<file path="config.mk">
export PLATFORM = asap7
export DESIGN_NAME = uart_tx
export DESIGN_NICKNAME = d
export VERILOG_FILES = /design/src/rtl/uart_tx.sv
export SDC_FILE = /design/constraint.sdc
export NUM_CORES = 1
export LEC_CHECK = 0
export BUFFER_PORTS_ARGS = -buffer_cell BUFx4_ASAP7_75t_R
export CAP_MARGIN = 20
export CELL_PAD_IN_SITES_DETAIL_PLACEMENT = 0
export CELL_PAD_IN_SITES_GLOBAL_PLACEMENT = 1
export CORE_MARGIN = 1.5
export CORE_UTILIZATION = 51
export CORNER = TC
export DETAILED_ROUTE_END_ITERATION = 8
export PLACE_DENSITY = 0.95
export SLEW_MARGIN = 20
export SYNTH_ARGS = -nofsm -noshare
export SYNTH_HDL_FRONTEND = slang
export SYNTH_SLANG_ARGS = --single-unit
</file>
<file path="constraint.sdc">
# times in ps, capacitances in fF
create_clock -name clk_i -period 780 [get_ports clk_i]
set_clock_uncertainty 15 [all_clocks]
set_input_delay 234 -clock clk_i [delete_from_list [all_inputs] [get_ports clk_i]]
set_output_delay 234 -clock clk_i [all_outputs]
set_load 2 [all_outputs]
</file>
<file path="src/rtl/uart_tx.sv">
// uart_tx: 8N1 UART transmitter that reads bytes from an upstream sync_fifo.
// The FIFO pop strobe is combinational. tx_o comes straight from a register.
// Optional feature: define UART_TX_PARITY_EN to add one even-parity bit after
// the data bits.
module uart_tx #(
   parameter int unsigned CLKS_PER_BIT = 868,
   parameter int unsigned DATA_WIDTH   = 8,
   parameter int unsigned STOP_BITS    = 1
) (
   input  logic                  clk_i,
   input  logic                  rst_ni,
   input  logic                  tx_en_i,
   input  logic [DATA_WIDTH-1:0] fifo_rdata_i,
   input  logic                  fifo_empty_i,
   output logic                  fifo_re_o,
   output logic                  tx_o,
   output logic                  busy_o
);

   localparam int unsigned BaudW = $clog2(CLKS_PER_BIT);
   localparam int unsigned BitW  = $clog2(DATA_WIDTH);
   localparam logic [BaudW-1:0] BaudLast = BaudW'(CLKS_PER_BIT - 1);
   localparam logic [BitW-1:0]  BitLast  = BitW'(DATA_WIDTH - 1);
   localparam logic             StopLast = 1'(STOP_BITS - 1);

   typedef enum logic [2:0] {
      StIdle,
      StStart,
      StData,
      StStop
`ifdef UART_TX_PARITY_EN
      , StParity
`endif
   } state_e;

   state_e                state_q, state_d;
   logic [BaudW-1:0]      baud_q, baud_d;
   logic [BitW-1:0]       bit_q, bit_d;
   logic                  stop_q, stop_d;
   logic [DATA_WIDTH-1:0] shift_q, shift_d;
   logic                  tx_q, tx_d;
`ifdef UART_TX_PARITY_EN
   logic                  par_q, par_d;
`endif
   logic                  launch;
   logic                  baud_end;
   logic                  re;

   assign launch   = tx_en_i & ~fifo_empty_i;
   assign baud_end = (baud_q == BaudLast);

   // Next-state, bit timing and line value; a launch preloads the start bit into tx_q.
   always_comb begin
      state_d = state_q;
      baud_d  = baud_q;
      bit_d   = bit_q;
      stop_d  = stop_q;
      shift_d = shift_q;
      tx_d    = tx_q;
      re      = 1'b0;
`ifdef UART_TX_PARITY_EN
      par_d   = par_q;
`endif
      if (state_q != StIdle) begin
         baud_d = baud_end ? '0 : baud_q + 1'b1;
      end
      case (state_q)
         StIdle: begin
            tx_d = 1'b1;
            if (launch) begin
               re      = 1'b1;
               shift_d = fifo_rdata_i;
`ifdef UART_TX_PARITY_EN
               par_d   = ^fifo_rdata_i;
`endif
               tx_d    = 1'b0;
               baud_d  = '0;
               state_d = StStart;
            end
         end
         StStart: begin
            if (baud_end) begin
               bit_d   = '0;
               tx_d    = shift_q[0];
               state_d = StData;
            end
         end
         StData: begin
            if (baud_end) begin
               if (bit_q == BitLast) begin
                  bit_d   = '0;
`ifdef UART_TX_PARITY_EN
                  tx_d    = par_q;
                  state_d = StParity;
`else
                  tx_d    = 1'b1;
                  stop_d  = 1'b0;
                  state_d = StStop;
`endif
               end else begin
                  bit_d   = bit_q + 1'b1;
                  shift_d = shift_q >> 1;
                  tx_d    = shift_q[1];
               end
            end
         end
`ifdef UART_TX_PARITY_EN
         StParity: begin
            if (baud_end) begin
               tx_d    = 1'b1;
               stop_d  = 1'b0;
               state_d = StStop;
            end
         end
`endif
         StStop: begin
            if (baud_end) begin
               if (stop_q == StopLast) begin
                  stop_d = 1'b0;
                  // Last stop cycle: chain straight into the next frame when possible.
                  if (launch) begin
                     re      = 1'b1;
                     shift_d = fifo_rdata_i;
`ifdef UART_TX_PARITY_EN
                     par_d   = ^fifo_rdata_i;
`endif
                     tx_d    = 1'b0;
                     state_d = StStart;
                  end else begin
                     tx_d    = 1'b1;
                     state_d = StIdle;
                  end
               end else begin
                  stop_d = stop_q + 1'b1;
               end
            end
         end
         default: begin
            tx_d    = 1'b1;
            state_d = StIdle;
         end
      endcase
   end

   // State and datapath registers; reset abandons any partial frame.
   always_ff @(posedge clk_i or negedge rst_ni) begin
      if (!rst_ni) begin
         state_q <= StIdle;
         baud_q  <= '0;
         bit_q   <= '0;
         stop_q  <= 1'b0;
         shift_q <= '0;
         tx_q    <= 1'b1;
`ifdef UART_TX_PARITY_EN
         par_q   <= 1'b0;
`endif
      end else begin
         state_q <= state_d;
         baud_q  <= baud_d;
         bit_q   <= bit_d;
         stop_q  <= stop_d;
         shift_q <= shift_d;
         tx_q    <= tx_d;
`ifdef UART_TX_PARITY_EN
         par_q   <= par_d;
`endif
      end
   end

   // Gate the pop with reset so the FIFO is never drained while reset is held.
   assign fifo_re_o = re & rst_ni;
   assign tx_o      = tx_q;
   assign busy_o    = (state_q != StIdle);

endmodule

</file>
==> reports/results.txt, run 1 <==
port bufs: 14
Wirelength per Cell: 1.71 um
core area: 40.6 sq um
VDD IR-drop max: 1.15 mV
Vias/cell: 6.75
CP Buf/Inv Count: 3
worst setup margin: 168 ps
pwr/cell area: 2970 nW/um^2
Cell Area, Synth: 22.1 sq um
Warnings, synthesis: 1
CP max-delay cell: OA211x2
net switching power: 28.2 uW
crit path capture type: output pin
Die Ht: 9.59 um
Int Pwr: 46.7 uW
Sink Count: 24
vias in the first global route: 1414
share of cells above drive strength 1: 0.206
RSZ-0062 raised after global routing: no
ANT nets after route: 0
Die W: 9.59 um
RR Endpoint: shift_q[7]$_DFFE_PN0P_
status: finished clean
DP Area: 24.9 sq um
Final Util: 0.622
io pins: 15
CP Max Fanout: 5
Period Utilization, post-route: 0.785
Crit Path Category: primary input to output pin
Post-CTS Setup Bufs: 0
Sw Ratio: 0.376
worst path cell trace: BUFx4 -> INVx1 -> OA211x2 -> AND3x1 -> BUFx4
Num CTS Buffers: 3
Rel. slew slack: 0.600
layout net count: 207
r2r setup slk: 419 ps
Root Driver: BUFx2
number of DRC markers in iteration 0: 50
hold_buf cts: 0
Tightest Pin Transition: 128 ps
most frequent cells in the layout: DFFASRHQNx1, TIEHIx1, AO21x1
DRT Pass-1 Iters: 2
Synth Register Bits: 24
Avg Inst Size Synth: 0.136 sq um
Tmin final: 612 ps
TritonCTS clock tree: done
Via Count: 1621
largest net degree at the start of global routing: 26
crit path DAT: 363 ps
worst hold margin: 40.3 ps
Final TNS setup: 0 ps
Gate power share: 0.257
CP required: 531 ps
initial cell density of the core: 0.545
delay of the slowest critical-path stage: 46 ps
hpwl dp: 304 um
static leakage: 0.0171 uW
Final Max Slew Viols: 0
Remaining DRCs: 0
most frequent CP cell: BUFx4
max_cap viols: 0
pre-CTS setup slack: 168 ps
Min-Delay Path Class: flip-flop to flip-flop
GRT overflow: 0
Worst-Skew Late Latency: 50 ps
Max Fclk: 1630 MHz
WL M2: 147 um
CTS resizes: 0
M4 WL post-DR: 43 um
Critical Path End: fifo_re_o
H-Tree Depth: 1
maximum clock path buffer count: 2
Antenna diodes: 0
Worst setup SP type: primary input
reg2reg start: state_q[1]$_DFFE_PN0P_
sequential share of power: 0.529
Clock power frac: 0.214
routability congestion estimate: 0.473
register area share after synthesis: 0.411
Top delay family on crit path: buffers and inverters
global-route wire length before repair: 652 um
final wirelength: 410 um
die area: 91.9 sq um
crit path from: fifo_empty_i
M3 WL: 204 um
Critical Path Stages: 5
fin area: 25.2 sq um
Final setup viols: 0
GRT Total Usage: 0.0549
Post-Synthesis Cells: 163
reg2reg path depth: 5
Final Hold Violating Endpoints: 0
Area growth syn-to-layout: 14.1%
library cells used by synthesis: 27
FP Rows: 23
clock-pin slew on the worst setup and hold paths: 42 ps
## cells in the mapped netlist (all sizes together)
cell	instances	area, sq um
AO21	21	1.88
BUF	10	0.948
NOR2	8	0.758
XNOR2	1	0.160
TIEHI	1	0.0437
INV	15	0.656
AOI21	12	1.40
OAI22	1	0.146
DFFASRHQN	24	9.10
AND3	10	0.875
OA211	2	0.233
OR4	4	0.467
OR5	1	0.117
AO22	4	0.525
OA21	5	0.510
NAND2	12	1.11
AND5	2	0.233
AND4	9	0.919
AND2	5	0.496
OAI21	5	0.583
OR3	11	0.962
## cell families (layout without fill, tap and decap cells)
logic type	after synthesis	count (layout)	synth area share
XOR/XNOR	1	1	0.00725
AO/OA/AOI/OAI	50	50	0.239
other	1	24	0.00198
AND/OR/NAND/NOR	62	62	0.268
flip-flops	24	24	0.411
buffers and inverters	25	33	0.0725
## per-layer routing
layer	track usage	up-vias	part of all wire
M1	-	613	-
M2	0.129	877	0.36
M3	0.104	119	0.50
M4	0.0177	12	0.10
M5	0.0174	0	0.034
M6	0	0	0
M7	0	-	0
## per-stage QoR
step | instances | power, uW
after floorplan | 186 | 56.4
after global placement | 236 | 59.1
after detailed placement | 236 | 59.7
after CTS | 240 | 75.2
after global routing | 240 | 77.1
final | 240 | 74.9
## layout make-up
| class | count | area (sq um) |
|---|---|---|
| Clock buffer | 3 | 0.219 |
| Tie cell | 24 | 1.05 |
| Multi-Input combinational cell | 113 | 11.4 |
| Sequential cell | 24 | 9.10 |
| Timing Repair Buffer | 14 | 1.43 |
| Clock inverter | 1 | 0.0729 |
| Tap cell | 46 | 1.34 |
| Inverter | 15 | 0.656 |
| Fill cell | 238 | 15.3 |
## worst min path at each step
| stage | from | end | slack, ps | cells past startpoint |
|---|---|---|---|---|
| finish | tx_o$_DFFE_PN1P_ | tx_o$_DFFE_PN1P_ | 40 | 1 |
| global route | tx_o$_DFFE_PN1P_ | tx_o$_DFFE_PN1P_ | 43 | 1 |
| CTS | shift_q[2]$_DFFE_PN0P_ | shift_q[2]$_DFFE_PN0P_ | 41 | 1 |
| detailed placement | shift_q[2]$_DFFE_PN0P_ | shift_q[2]$_DFFE_PN0P_ | 43 | 1 |
| global placement | shift_q[2]$_DFFE_PN0P_ | shift_q[2]$_DFFE_PN0P_ | 42 | 1 |
| floorplan | shift_q[2]$_DFFE_PN0P_ | shift_q[2]$_DFFE_PN0P_ | 40 | 1 |
## flip-flops by register name (all words and copies together), names as in the netlist
name     count
state_q      2
shift_q      8
bit_q        3
tx_o         1
baud_q      10
## power groups by stage
stage          registers (uW)  clock network (uW)  logic [uW]
2_1_floorplan            38.5                   0        17.9
3_3_place_gp             40.4                   0        18.8
3_5_place_dp             40.6                   0        19.1
4_1_cts                  39.5                16.4        19.2
5_1_grt                  40.0                17.1        20.1
6_report                 39.6                16.0        19.2
(Power assumes the default switching activity.)
==> inputs of run 2 (changes only) <==
CORE_UTILIZATION = 47   (was 51)
PLACE_DENSITY = 0.9   (was 0.95)
clock period = 590 ps   (was 780 ps; I/O delays follow)
==> run 2 against run 1 <==
Clock power rose by 35%. Sequential power rose by 32%. Cell area rose by 0.58%. Via count fell by 0.25%. Power rose by 32%. Utilization fell by 4.6 points. First-iteration DRC count rose by 16%. Hold slack got worse by 0.38 ps. Die area rose by 5.8%. Highest routed layer unchanged.
==> reports/results.txt, run 2 (synthesized netlist as in run 1, its figures left out) <==
Worst-Skew Late Latency: 51 ps (was 50 ps)
Crit Path Category: flip-flop to output pin (was primary input to output pin)
initial cell density of the core: 0.502 (was 0.545)
Area growth syn-to-layout: 14.8% (was 14.1%)
GRT Total Usage: 0.0521 (was 0.0549)
share of cells above drive strength 1: 0.210 (was 0.206)
Period Utilization, post-route: 0.897
final wirelength: 404 um (was 410 um)
Sink Count: 24 (unchanged)
Clock power frac: 0.218 (was 0.214)
GRT overflow: 0 (unchanged)
VDD IR-drop max: 0.955 mV (was 1.15 mV)
Final setup viols: 0 (unchanged)
Remaining DRCs: 0 (unchanged)
DRT Pass-1 Iters: 2 (unchanged)
vias in the first global route: 1513 (was 1414)
Num CTS Buffers: 3 (unchanged)
Tmin final: 529 ps
pre-CTS setup slack: 93.4 ps (was 168 ps)
port bufs: 14 (unchanged)
Tightest Pin Transition: 109 ps (was 128 ps)
M4 WL post-DR: 29 um (was 43 um)
FP Rows: 24 (was 23)
M3 WL: 200 um (was 204 um)
placed cell count: 239 (was 236)
die area: 97.2 sq um (was 91.9 sq um)
Die W: 9.86 um (was 9.59 um)
H-Tree Depth: 1 (unchanged)
ANT nets after route: 0 (unchanged)
Fillers: 251 (was 238)
crit path DAT: 337 ps (was 363 ps)
Vias/cell: 6.65 (was 6.75)
total power: 99.0 uW (was 74.9 uW)
worst hold margin: 39.9 ps (was 40.3 ps)
Die Ht: 9.86 um (was 9.59 um)
worst path cell trace: NOR2x2 -> AND5x1 -> AO21x1 -> AND3x1 -> BUFx4 (was BUFx4 -> INVx1 -> OA211x2 -> AND3x1 -> BUFx4)
Final TNS setup: 0 ps (unchanged)
Max Fclk: 1890 MHz
Worst setup SP type: flip-flop (was primary input)
Post-CTS Setup Bufs: 0 (unchanged)
CP required: 398 ps (was 531 ps)
delay of the slowest critical-path stage: 96 ps (was 46 ps)
Sw Ratio: 0.377 (was 0.376)
Final Hold Violating Endpoints: 0 (unchanged)
sequential share of power: 0.527 (was 0.529)
net switching power: 37.3 uW (was 28.2 uW)
Int Pwr: 61.7 uW (was 46.7 uW)
CP max-delay cell: DFFASRHQNx1 (was OA211x2)
global-route wire length before repair: 674 um (was 652 um)
crit path capture type: output pin (unchanged)
io pins: 15 (unchanged)
core area: 44.1 sq um (was 40.6 sq um)
worst setup margin: 61.0 ps (was 168 ps)
largest reg by FF count: baud_q (unchanged)
RSZ-0062 raised after global routing: no (unchanged)
Root Driver: BUFx2 (unchanged)
maximum clock path buffer count: 2 (unchanged)
Largest register FFs: 10 (unchanged)
pwr/cell area: 3900 nW/um^2 (was 2970 nW/um^2)
Gate power share: 0.255 (was 0.257)
Largest regs: baud_q x10, shift_q x8, bit_q x3 (unchanged)
most frequent cells in the layout: DFFASRHQNx1, TIEHIx1, AO21x1 (unchanged)
largest net degree at the start of global routing: 26 (unchanged)
number of DRC markers in iteration 0: 58 (was 50)
Rel. slew slack: 0.661 (was 0.600)
hold_buf cts: 0 (unchanged)
Final Max Slew Viols: 0 (unchanged)
max_cap viols: 0 (unchanged)
TritonCTS clock tree: done (unchanged)
CP Max Fanout: 8 (was 5)
layout net count: 208 (was 207)
Antenna diodes: 0 (unchanged)
routability congestion estimate: 0.499 (was 0.473)
CTS resizes: 0 (unchanged)
static leakage: 0.0174 uW (was 0.0171 uW)
WL M2: 155 um (was 147 um)
status: finished clean (unchanged)
Min-Delay Path Class: flip-flop to flip-flop (unchanged)
final std cells w/o fill: 243 (was 240)
clock-pin slew on the worst setup and hold paths: 44 ps (was 42 ps)
Via Count: 1617 (was 1621)
hpwl dp: 300 um (was 304 um)
Wirelength per Cell: 1.66 um (was 1.71 um)
[run 2: cell count changes in the layout (fill, tap and decap cells not counted), sizes merged]
cell / previous run / this run
BUF: 17 / 18
[run 2: routing by layer]
metal	part of all wire	track usage	vias to the layer above
M1	-	-	615
M2	0.38	0.113	900
M3	0.50	0.106	88
M4	0.072	0.0120	14
M5	0.047	0.0210	0
M6	0	0	0
M7	0	0	-
[run 2: layout make-up]
cell class / count / area, sq um / area share
Multi-Input combinational cell: 113 / 11.4 / 0.448
Sequential cell: 24 / 9.10 / 0.358
Timing Repair Buffer: 15 / 1.52 / 0.0597
Tap cell: 48 / 1.40 / 0.0551
Tie cell: 24 / 1.05 / 0.0414
Inverter: 15 / 0.656 / 0.0258
Clock buffer: 3 / 0.219 / 0.00862
Clock inverter: 1 / 0.0729 / 0.00287
[run 2: path summary, 6_finish.rpt]
path | startpoint | end | slack, ps | depth (start not counted)
max in group asynchronous | rst_ni | tx_o$_DFFE_PN1P_ | 407 | 1
setup / recovery | baud_q[0]$_DFF_PN0_ | fifo_re_o | 61 | 5
min in group asynchronous | rst_ni | baud_q[8]$_DFF_PN0_ | 113 | 1
hold / removal | tx_o$_DFFE_PN1P_ | tx_o$_DFFE_PN1P_ | 40 | 1
hold reg to reg | tx_o$_DFFE_PN1P_ | tx_o$_DFFE_PN1P_ | 40 | 1
setup reg to reg | state_q[0]$_DFFE_PN0P_ | shift_q[7]$_DFFE_PN0P_ | 238 | 5
[run 2: metrics by stage]
| step | area [sq um] | util |
|---|---|---|
| final | 25.4 | 0.576 |
| after global routing | 25.4 | 0.576 |
| after CTS | 25.4 | 0.576 |
| after detailed placement | 25.1 | 0.569 |
| after global placement | 25.1 | 0.569 |
| after floorplan | 23.1 | - |
[run 2: critical path, delay by kind of cell (launching register included)]
family	cells	cell delay, ps
buf+inv	1	26
simple gates	3	112
compound gates	1	51
flops	1	96
[run 2: power by group through the flow]
stage | Clock [uW] | Combinational, uW | Sequential (uW)
floorplan | 0 | 23.6 | 50.9
global placement | 0 | 24.8 | 53.4
detailed placement | 0 | 25.2 | 53.7
CTS | 22.1 | 25.3 | 52.3
global route | 23.7 | 26.5 | 52.8
finish | 21.6 | 25.2 | 52.2
